### config.mk
export PLATFORM = asap7
export DESIGN_NAME = neuron_mac_flat
export DESIGN_NICKNAME = d
export VERILOG_FILES = /design/src/rtl/neuron_mac_if.sv /design/src/rtl/neuron_mac.sv /design/src/flat_wrapper.sv
export SDC_FILE = /design/constraint.sdc
export NUM_CORES = 1
export LEC_CHECK = 0
export ABC_AREA = 0
export BUFFER_PORTS_ARGS = -buffer_cell BUFx4_ASAP7_75t_R
export CAP_MARGIN = 15
export CORE_MARGIN = 1.5
export CORE_UTILIZATION = 63
export CORNER = TC
export DETAILED_ROUTE_END_ITERATION = 8
export PLACE_DENSITY = 0.94
export SLEW_MARGIN = 20
export SYNTH_ARGS = -nofsm -noshare
export SYNTH_HDL_FRONTEND = slang
export SYNTH_SLANG_ARGS = --single-unit
### constraint.sdc
# times in ps, capacitances in fF
create_clock -name clk -period 1780 [get_ports clk]
set_input_delay 89 -clock clk [delete_from_list [all_inputs] [get_ports clk]]
set_output_delay 89 -clock clk [all_outputs]
set_load 1 [all_outputs]
### src/rtl/neuron_mac_if.sv
// neuron_mac_if: weight bank, activation stream and result handshake of the neuron MAC.
interface neuron_mac_if #(
    parameter int N_IN      = 10,
    parameter int W_WIDTH   = 8,
    parameter int X_WIDTH   = 8,
    parameter int ACC_WIDTH = 20
);
    logic [N_IN*W_WIDTH-1:0] weights;
    logic                    in_valid;
    logic                    in_ready;
    logic [X_WIDTH-1:0]      x_in;
    logic                    out_valid;
    logic                    out_ready;
    logic [ACC_WIDTH-1:0]    y_out;
    logic                    busy;
    modport master (output weights, in_valid, x_in, out_ready, input in_ready, out_valid, y_out, busy);
    modport slave  (input weights, in_valid, x_in, out_ready, output in_ready, out_valid, y_out, busy);
endinterface

### src/rtl/neuron_mac.sv
// neuron_mac: serial signed dot product of N_IN weights and streamed activations.
// Optional NEURON_RELU_EN clamps negative results to zero.
module neuron_mac #(
    parameter int N_IN      = 10,
    parameter int W_WIDTH   = 8,
    parameter int X_WIDTH   = 8,
    parameter int ACC_WIDTH = 20
) (
    input logic         clk,
    input logic         rst,
    neuron_mac_if.slave bus
);
    localparam int IW = N_IN > 1 ? $clog2(N_IN) : 1;
    localparam int PW = W_WIDTH + X_WIDTH;
    typedef enum logic [1:0] {IDLE, ACCUM, DONE} state_t;
    state_t                       state;
    logic        [IW-1:0]         idx;
    logic signed [ACC_WIDTH-1:0]  acc;
    logic signed [W_WIDTH-1:0]    w [N_IN];
    logic signed [PW-1:0]         p;
    logic signed [ACC_WIDTH-1:0]  sum;
    logic signed [ACC_WIDTH-1:0]  res;
    logic                         beat;
    logic                         last;
    for (genvar i = 0; i < N_IN; i++) begin : g_w
        assign w[i] = bus.weights[i*W_WIDTH +: W_WIDTH];
    end
    assign p    = w[idx] * $signed(bus.x_in);
    assign sum  = acc + {{(ACC_WIDTH-PW){p[PW-1]}}, p};
    assign beat = bus.in_valid & bus.in_ready;
    assign last = idx == IW'(N_IN - 1);
`ifdef NEURON_RELU_EN
    assign res = sum[ACC_WIDTH-1] ? '0 : sum;
`else
    assign res = sum;
`endif
    // acc is cleared when a result is handed off, so every frame starts from zero
    always_ff @(posedge clk or posedge rst) begin
        if (rst) begin
            state         <= IDLE;
            idx           <= '0;
            acc           <= '0;
            bus.y_out     <= '0;
            bus.out_valid <= 1'b0;
            bus.busy      <= 1'b0;
            bus.in_ready  <= 1'b1;
        end else if (beat) begin
            acc      <= sum;
            idx      <= idx + IW'(1);
            bus.busy <= 1'b1;
            state    <= last ? DONE : ACCUM;
            if (last) begin
                bus.y_out     <= res;
                bus.out_valid <= 1'b1;
                bus.in_ready  <= 1'b0;
            end
        end else if (state == DONE && bus.out_ready) begin
            state         <= IDLE;
            idx           <= '0;
            acc           <= '0;
            bus.out_valid <= 1'b0;
            bus.busy      <= 1'b0;
            bus.in_ready  <= 1'b1;
        end
    end
endmodule

### src/flat_wrapper.sv
// flat-port wrapper written by rule: the top's interface ports become plain ports
module neuron_mac_flat 
#(
    parameter int N_IN      = 10,
    parameter int W_WIDTH   = 8,
    parameter int X_WIDTH   = 8,
    parameter int ACC_WIDTH = 20
)
  (clk, rst, bus_weights, bus_in_valid, bus_x_in, bus_out_ready, bus_in_ready, bus_out_valid, bus_y_out, bus_busy);
  neuron_mac_if #(.N_IN(N_IN), .W_WIDTH(W_WIDTH), .X_WIDTH(X_WIDTH), .ACC_WIDTH(ACC_WIDTH)) bus_i ();
  input logic clk;
  input logic rst;
  input wire logic [$bits(bus_i.weights)-1:0] bus_weights;
  input wire logic [$bits(bus_i.in_valid)-1:0] bus_in_valid;
  input wire logic [$bits(bus_i.x_in)-1:0] bus_x_in;
  input wire logic [$bits(bus_i.out_ready)-1:0] bus_out_ready;
  output wire logic [$bits(bus_i.in_ready)-1:0] bus_in_ready;
  output wire logic [$bits(bus_i.out_valid)-1:0] bus_out_valid;
  output wire logic [$bits(bus_i.y_out)-1:0] bus_y_out;
  output wire logic [$bits(bus_i.busy)-1:0] bus_busy;
  assign bus_i.weights = bus_weights;
  assign bus_i.in_valid = bus_in_valid;
  assign bus_i.x_in = bus_x_in;
  assign bus_i.out_ready = bus_out_ready;
  assign bus_in_ready = bus_i.in_ready;
  assign bus_out_valid = bus_i.out_valid;
  assign bus_y_out = bus_i.y_out;
  assign bus_busy = bus_i.busy;
  neuron_mac #(.N_IN(N_IN), .W_WIDTH(W_WIDTH), .X_WIDTH(X_WIDTH), .ACC_WIDTH(ACC_WIDTH)) u_core (.clk(clk), .rst(rst), .bus(bus_i));
endmodule
==> results of run 1 <==
-- cell type report --
cell class	instances	area [um2]	share of cell area (%)
multi-input cells	537	64.6	60.9
flip-flops and latches	49	18.6	17.5
repair buffers	116	11.8	11.1
inverters	128	5.64	5.32
well taps	88	2.57	2.42
tie cells	49	2.14	2.02
clock buffers	5	0.510	0.481
clock inverters	3	0.262	0.247
-- per-layer routing --
metal  share of wire (%)  up-vias  wire length [um]
M1                     -     2560                 -
M2                    34     3620               607
M3                    49      455               879
M4                    10       71               187
M5                   6.9        0               124
M6                     0        0                 0
M7                     0        -                 0
-- stage by stage --
stage / hold slack [ps] / std cells / setup WS (ps) / power, mW
after detailed placement: 58.1 / 967 / 590 / 0.0441
final: 57.1 / 975 / 584 / 0.0607
after floorplan: 55.2 / 806 / 656 / 0.0376
after global routing: 58.7 / 975 / 534 / 0.0625
after global placement: 56.9 / 967 / 609 / 0.0439
after CTS: 57.4 / 975 / 589 / 0.0607
-- critical path: stages (launching register included) --
cell and delay [ps]:
DFFASRHQNx1 153, INVx3 78, OA211x2 72, OAI21x1 13, AO32x1 56, AND2x2 38
XNOR2x2 38, FAx1 64, XOR2x2 47, FAx1 62, NOR2x1 29, FAx1 35
INVx1 21, FAx1 58, INVx1 21, FAx1 30, INVx1 22, FAx1 30
MAJx2 39, MAJx2 30, OA211x2 33, OR4x1 41, AO22x1 36, OA21x2 26
OA33x2 47, XNOR2x2 32, OA21x2 20
-- registers in the layout, indices dropped and copies added, names as in the netlist --
signal,count
u_core.bus.out_valid,1
u_core.bus.busy,1
u_core.idx,4
u_core.bus.in_ready,1
u_core.bus.y_out,20
u_core.acc,20
u_core.state,2
-- power groups by stage --
| stage | registers, mW | clock network, mW | logic (mW) |
|---|---|---|---|
| floorplan | 0.0227 | 0 | 0.0149 |
| global placement | 0.0227 | 0 | 0.0212 |
| detailed placement | 0.0227 | 0 | 0.0214 |
| CTS | 0.0219 | 0.0174 | 0.0214 |
| global route | 0.0219 | 0.0182 | 0.0224 |
| finish | 0.0219 | 0.0174 | 0.0214 |
-- cell usage after synthesis (all sizes together) (17+ instances only) --
cell	instances	area share, %
AND2	77	7.4
OA21	22	2.4
INV	128	6.1
OAI21	25	3.2
OR2	17	1.6
OA211	34	4.3
AO21	30	2.8
BUF	43	3.6
NOR2	18	1.7
NAND2	69	6.6
MAJ	24	3.4
XNOR2	52	9.1
DFFASRHQN	49	20
FA	50	11
-- worst min-delay path by stage --
stage	from	end	slack (ps)	cells past startpoint
floorplan	u_core.bus.busy	u_core.bus.busy	55	1
global placement	u_core.bus.busy	u_core.bus.busy	57	1
detailed placement	u_core.acc[1]	u_core.acc[1]	58	1
CTS	u_core.acc[1]	u_core.acc[1]	57	1
global route	u_core.acc[6]	u_core.acc[6]	59	1
finish	u_core.bus.busy	u_core.bus.busy	57	1
-- cell families after synthesis --
kind of cell | count (synthesis)
AO/OA/AOI/OAI | 165
XOR/XNOR | 68
adder cells (fa/ha/maj) | 74
buffers and inverters | 171
flip-flops | 49
other | 1
AND/OR/NAND/NOR | 230
==> reports/qor.csv, run 1 <==
metric,value,unit
status,"finished, final reports clean",
first-pass GRT wire length,2990,um
"Core Util, Final",74.2,%
via count,6706,
die width,15.1,um
Die Y,15.1,um
port bufs,114,
Initial Utilization,64.4,%
Worst setup endpoint,u_core.bus.y_out[18],
Root Driver,BUFx4,
R2R Setup Slk,584,ps
CP Launch Point,u_core.idx[0],
vias in the first global route,6453,
ys async rst share,100,%
mean routed wirelength per cell,1.85,um
library cells used by synthesis,44,
Worst setup SP type,register,
Syn. warnings,1,
1st-iter DRT viols,168,
final setup vio count,0,
worst skew pair latency,59,ps
hold_buf cts,0,
mean post-synth cell area,0.122,um2
Reg-to-Reg Start,u_core.idx[0],
Seq pwr share,36.1,%
Max H-tree Level,2,
Critical Path Sink Type,register,
xor/xnor share of the synthesized area,11.9,%
register area share after synthesis,20.1,%
Pwr Density,572,nW/um2
Hold WC Path Type,register to register,
total track usage,9.73,%
fin. max-slew vios,0,
final instance area,106,um2
final net count,1028,
Pre-antenna DRT Iters,4,
M3 usage,19.4,%
CP Class,register to register,
GR peak layer,M2,
f_max,836,MHz
Worst R2R End,u_core.bus.y_out[18],
largest net degree at the start of global routing,58,
most frequent cells in the layout,"126 x INVx1, 119 x BUFx4, 75 x AND2x2",
via/cell ratio,6.88,
setup TNS,0,ps
Slew headroom,32.1,%
area delta synth->final,15.1,%
final WL,1800,um
clock buffer depth,2,
Internal,0.0397,mW
GR Util M2,21.7,%
number of max-cap violations,0,
CTS tree,built,
setup bufs post-CTS,0,
# clock sinks,49,
Fin Clk Skew,4.37,ps
placed wire-length estimate,1480,um
post-synthesis compound-gate area fraction,21.1,%
Mapped Area,92.2,um2
RSZ-0062 raised after global routing,no,
Comb pwr share,35.2,%
Rows,44,
Max VDD drop,291,uV
Tmin final,1196,ps
largest family of logic cells by synthesized area,simple AND/OR/NAND/NOR gates,
post-synthesis adder-cell area fraction,14.5,%
Die Area,228,um2
Worst Reg-to-Reg Cells,26,
M4 GRT Util,1.83,%
prevailing post-synth register cell,DFFASRHQNx1,
Crit Path Max Fanout,33,
CP Data Required Time,1826,ps
Switch Pwr,0.0209,mW
drt drc,0,
synthesis-stage register bit count,49,
Filler cells,689,
Switching Share,34.5,%
post-detailed-route count of antenna-violating nets,0,
final hold vios,0,
fin crit share,67.2,%
Syn Inst Count,758,
clock power share,28.6,%
Crit path arrival time,1242,ps
Antenna diodes,0,
Post-CTS Resized,0,
area share of and/or/nand/nor cells after synthesis,22.7,%
GP Congestion,0.544,
clock slew at reported path FFs,30,ps
"commonest non-fill, non-tap cell in the layout",INVx1,
Worst-Margin Slew,217,ps
CTS buffer count,5,
core area,143,um2
total grt overflow,0,
share of cells above drive strength 1,42.5,%
Leak,97.4,nW
Placed Area,105,um2
Ports,115,
(Power assumes the default switching activity.)
==> run 2, diff against run 1 <==
--- a/config.mk
+++ b/config.mk
@@ -5,14 +5,14 @@
 export SDC_FILE = /design/constraint.sdc
 export NUM_CORES = 1
 export LEC_CHECK = 0
-export ABC_AREA = 0
+export ABC_AREA = 1
 export BUFFER_PORTS_ARGS = -buffer_cell BUFx4_ASAP7_75t_R
 export CAP_MARGIN = 15
 export CORE_MARGIN = 1.5
-export CORE_UTILIZATION = 63
+export CORE_UTILIZATION = 59
 export CORNER = TC
 export DETAILED_ROUTE_END_ITERATION = 8
-export PLACE_DENSITY = 0.94
+export PLACE_DENSITY = 0.89
 export SLEW_MARGIN = 20
 export SYNTH_ARGS = -nofsm -noshare
 export SYNTH_HDL_FRONTEND = slang
==> constraint.sdc (replaced) <==
# times in ps, capacitances in fF
create_clock -name clk -period 1170 [get_ports clk]
set_input_delay 58.5 -clock clk [delete_from_list [all_inputs] [get_ports clk]]
set_output_delay 58.5 -clock clk [all_outputs]
set_load 1 [all_outputs]
==> reports/qor.csv, run 2 <==
metric,value,unit
total grt overflow,0,
mean post-synth cell area,0.117,um2
die width,15.7,um
Crit path arrival time,1157,ps
ys async rst share,100,%
most frequent cell after synthesis,INVx1,
prevailing post-synth register cell,DFFASRHQNx1,
Pre-antenna DRT Iters,5,
clock slew at reported path FFs,30,ps
Root Driver,BUFx4,
CP bufs+invs,6,
Ports,115,
Critical Path Sink Type,register,
Synth area leader,DFFASRHQNx1,
setup TNS,0,ps
WHS Path Cells,2,
register area share after synthesis,19.6,%
CTS buffer count,5,
number of max-cap violations,0,
Largest regs,"u_core.acc (20), u_core.bus.y_out (20), u_core.idx (4)",
M2 wire length,571,um
Worst path slowest cell,FAx1,
mean routed wirelength per cell,1.76,um
vias in the first global route,6903,
final net count,1089,
Filler cells,795,
final setup vio count,0,
final WL,1830,um
CTS tree,built,
CP Class,register to register,
via count,7004,
Reg-to-Reg Start,u_core.idx[0],
area delta synth->final,15.4,%
Synth top area share,19.6,%
Hold WC Path Type,input pin to register,
"Core Util, Final",69.8,%
Most Frequent Cell on Critical Path,INVx1,
"slowest stage delay, CP",78,ps
Initial Utilization,60.5,%
1st-iter DRT viols,147,
Post-CTS Resized,0,
core area,157,um2
R2R Setup Slk,56,ps
clock buffer depth,2,
largest net degree at the start of global routing,50,
Hold Startpoint,bus_in_valid,
Crit Path Max Fanout,35,
status,"finished, final reports clean",
fin. max-slew vios,0,
Worst Reg-to-Reg Cells,34,
DR WL M4,246,um
port bufs,114,
Die Area,246,um2
"commonest non-fill, non-tap cell in the layout",INVx1,
top post-synthesis cells by area,"DFFASRHQNx1 20%, FAx1 11%, NOR2x1 7.2%, XOR2x2 6.8%, INVx1 6.7%",
RSZ-0062 raised after global routing,no,
via/cell ratio,6.73,
worst skew pair latency,60,ps
Worst R2R End,u_core.bus.y_out[15],
Fin Clk Skew,4.61,ps
setup bufs post-CTS,0,
Mapped Area,94.9,um2
final hold vios,0,
Worst setup SP type,register,
fin crit share,95.2,%
Tmin final,1114,ps
drt drc,0,
hold_buf cts,0,
Worst path top cell family by delay,simple AND/OR/NAND/NOR gates,
# clock sinks,49,
total track usage,9.20,%
Worst-Margin Slew,231,ps
library cells used by synthesis,36,
post-detailed-route count of antenna-violating nets,0,
Die Y,15.7,um
CP Data Required Time,1213,ps
worst hold path endpoint,u_core.idx[1],
Slew headroom,27.9,%
most frequent cells in the layout,"144 x INVx1, 119 x BUFx4, 78 x NOR2x1",
synthesis-stage register bit count,49,
M3 wire len,967,um
share of cells above drive strength 1,31.3,%
placed wire-length estimate,1550,um
cell types with the highest counts after synthesis,"145 x INVx1, 78 x NOR2x1, 67 x NAND2x1, 60 x AO21x1, 55 x AND2x2",
Rows,46,
f_max,898,MHz
Syn Inst Count,811,
GP Congestion,0.579,
Max H-tree Level,2,
Syn. warnings,1,
Antenna diodes,0,
first-pass GRT wire length,3070,um
[run 2: final cells by class]
class | instances | area (um2) | area share [%]
clock inverter | 2 | 0.204 | 0.186
sequential | 49 | 18.6 | 17.0
multi-input combinational | 570 | 66.0 | 60.3
inverter | 152 | 6.85 | 6.26
timing repair buffer | 120 | 12.3 | 11.2
tie | 49 | 2.14 | 1.96
clock buffer | 6 | 0.714 | 0.653
tap | 92 | 2.68 | 2.45
[run 2: metal layers]
layer  vias to the layer above  share of wire, %  track usage (%)
M7                           -                 0                0
M6                           0                 0                0
M5                           0               2.2             1.50
M4                          45                13             4.44
M3                         434                53             20.6
M2                        3834                31             17.7
M1                        2691                 -                -
[run 2: worst max-delay path by stage]
stage,to,slack (ps),depth (start not counted),startpoint
floorplan,u_core.bus.y_out[15],120,39,u_core.idx[0]
global placement,u_core.bus.y_out[15],83,34,u_core.idx[0]
detailed placement,u_core.bus.y_out[15],60,34,u_core.idx[0]
CTS,u_core.bus.y_out[15],55,34,u_core.idx[0]
global route,u_core.acc[18],8,33,u_core.idx[0]
finish,u_core.bus.y_out[15],56,34,u_core.idx[0]
[run 2: worst register-to-register path: cells and delay by family (launching register included)]
family          cells  stage delay (ps)
compound gates      9              249
xor+xnor            2               79
fa+ha+maj           4              250
buf+inv             6              143
flops               1               74
simple gates       13              302
[run 2: cell families (layout without fill, tap and decap cells)]
| group | Yosys count | after routing | share of synthesized area (%) |
|---|---|---|---|
| buf+inv | 191 | 280 | 10.8 |
| fa+ha+maj | 55 | 55 | 11.4 |
| simple gates | 248 | 248 | 24.6 |
| compound gates | 217 | 217 | 25.1 |
| flops | 49 | 49 | 19.6 |
| other cells | 1 | 49 | 0.0461 |
| xor+xnor | 50 | 50 | 8.45 |
[run 2: through the flow]
step           worst slack (ps)  hold WS [ps]  std cells  instance area, um2
2_1_floorplan               120          54.9        859                97.0
3_3_place_gp               82.8          57.3       1030                 108
3_5_place_dp               59.6          57.6       1030                 108
4_1_cts                    55.4          38.1       1038                 109
5_1_grt                    8.36          37.7       1040                 109
6_report                   56.3          39.2       1040                 109
Power of run 2 is not shown: default switching activity piles up to over one toggle a cycle in this logic, so the estimate is an artifact.
==> run 3, diff against run 2 <==
--- a/config.mk
+++ b/config.mk
@@ -8,8 +8,10 @@
 export ABC_AREA = 1
 export BUFFER_PORTS_ARGS = -buffer_cell BUFx4_ASAP7_75t_R
 export CAP_MARGIN = 15
+export CELL_PAD_IN_SITES_DETAIL_PLACEMENT = 0
+export CELL_PAD_IN_SITES_GLOBAL_PLACEMENT = 1
 export CORE_MARGIN = 1.5
-export CORE_UTILIZATION = 59
+export CORE_UTILIZATION = 46
 export CORNER = TC
 export DETAILED_ROUTE_END_ITERATION = 8
 export PLACE_DENSITY = 0.89
==> reports/qor.csv, run 3 (synthesized netlist as in run 2, its figures left out) <==
metric,value,unit
worst skew pair latency,59,ps
Worst path top cell family by delay,simple AND/OR/NAND/NOR gates,
Worst setup SP type,register,
Critical Path Sink Type,register,
number of max-cap violations,0,
CTS buffer count,5,
Crit path arrival time,1139,ps
post-detailed-route count of antenna-violating nets,0,
Fin Clk Skew,4.12,ps
first-pass GRT wire length,3140,um
setup TNS,0,ps
Antenna diodes,0,
final worst slack,73.8,ps
area occupied by multi-input gates,66.0,um2
Filler cells,1132,
Placed Area,109,um2
Root Driver,BUFx4,
Initial Utilization,47.2,%
CP Class,register to register,
WHS Path Cells,2,
status,"finished, final reports clean",
vias in the first global route,6642,
"slowest stage delay, CP",91,ps
final instance area,110,um2
CP bufs+invs,6,
Worst Reg-to-Reg Cells,34,
port bufs,114,
Pre-antenna DRT Iters,4,
final WL,1830,um
Worst path slowest cell,DFFASRHQNx1,
CTS tree,built,
final setup vio count,0,
die width,17.4,um
M2 wire length,658,um
fin. max-slew vios,0,
GP Congestion,0.557,
Hold WC Path Type,input pin to register,
Die Y,17.4,um
setup bufs post-CTS,0,
via/cell ratio,6.42,
Ports,115,
DR WL M4,228,um
Post-CTS Resized,0,
Max H-tree Level,2,
M3 wire len,913,um
Tmin final,1096,ps
1st-iter DRT viols,177,
most frequent cells in the layout,"144 x INVx1, 119 x BUFx4, 78 x NOR2x1",
area delta synth->final,15.4,%
Crit Path Max Fanout,32,
sequential cell area,18.6,um2
total track usage,7.67,%
"commonest non-fill, non-tap cell in the layout",INVx1,
via count,6749,
hold_buf cts,0,
final net count,1089,
share of cells above drive strength 1,31.3,%
CP Data Required Time,1213,ps
total grt overflow,0,
clock buffer depth,2,
f_max,912,MHz
clock slew at reported path FFs,28,ps
Slew headroom,30.2,%
Crit path depth,34,
core area,201,um2
Placement Setup Slack,71.2,ps
# clock sinks,49,
mean routed wirelength per cell,1.74,um
Largest regs,"u_core.acc (20), u_core.bus.y_out (20), u_core.idx (4)",
Worst-Margin Slew,223,ps
final hold vios,0,
RSZ-0062 raised after global routing,no,
placed wire-length estimate,1570,um
fin crit share,93.7,%
Rows,52,
Die Area,301,um2
largest net degree at the start of global routing,50,
drt drc,0,
==> run 3: worst reg2reg max path: cells and delay by family, from the launching register on <==
| family | cells | stage delay [ps] |
|---|---|---|
| compound gates | 9 | 234 |
| xor+xnor | 2 | 79 |
| fa+ha+maj | 4 | 241 |
| buf+inv | 6 | 140 |
| flops | 1 | 91 |
| simple gates | 13 | 296 |
==> run 3: path summary, 6_finish.rpt <==
| check | from | endpoint | slack, ps |
|---|---|---|---|
| min in group asynchronous | rst | u_core.acc[19] | 54 |
| worst max register to register | u_core.idx[0] | u_core.bus.y_out[15] | 74 |
| worst min-delay path | bus_in_valid | u_core.idx[1] | 41 |
| worst min register to register | u_core.state[1] | u_core.state[1] | 57 |
| max in group asynchronous | rst | u_core.bus.in_ready | 1020 |
| worst max-delay path | u_core.idx[0] | u_core.bus.y_out[15] | 74 |
==> run 3: layout make-up <==
class                   instances  area share, %
clock buffers                   7          0.599
clock inverters                 1         0.0799
inverters                     152           6.26
multi-input cells             570           60.3
flip-flops and latches         49           17.0
well taps                     104           2.77
tie cells                      49           1.96
repair buffers                120           11.1
==> run 3: per-stage QoR <==
| step | util [%] | cells | hold WS, ps |
|---|---|---|---|
| floorplan | - | 859 | 54.9 |
| global placement | 54.2 | 1044 | 56.7 |
| detailed placement | 54.2 | 1044 | 58.6 |
| CTS | 54.5 | 1052 | 39.9 |
| global route | 54.5 | 1052 | 39.5 |
| finish | 54.5 | 1052 | 40.8 |
==> run 3: per-layer routing <==
layer | GRT usage (%) | share of wire (%)
M5 | 1.08 | 1.7
M2 | 16.2 | 36
M7 | 0 | 0
M3 | 16.1 | 50
M4 | 3.74 | 12
M6 | 0 | 0
Power of run 3 is left out for the same reason.
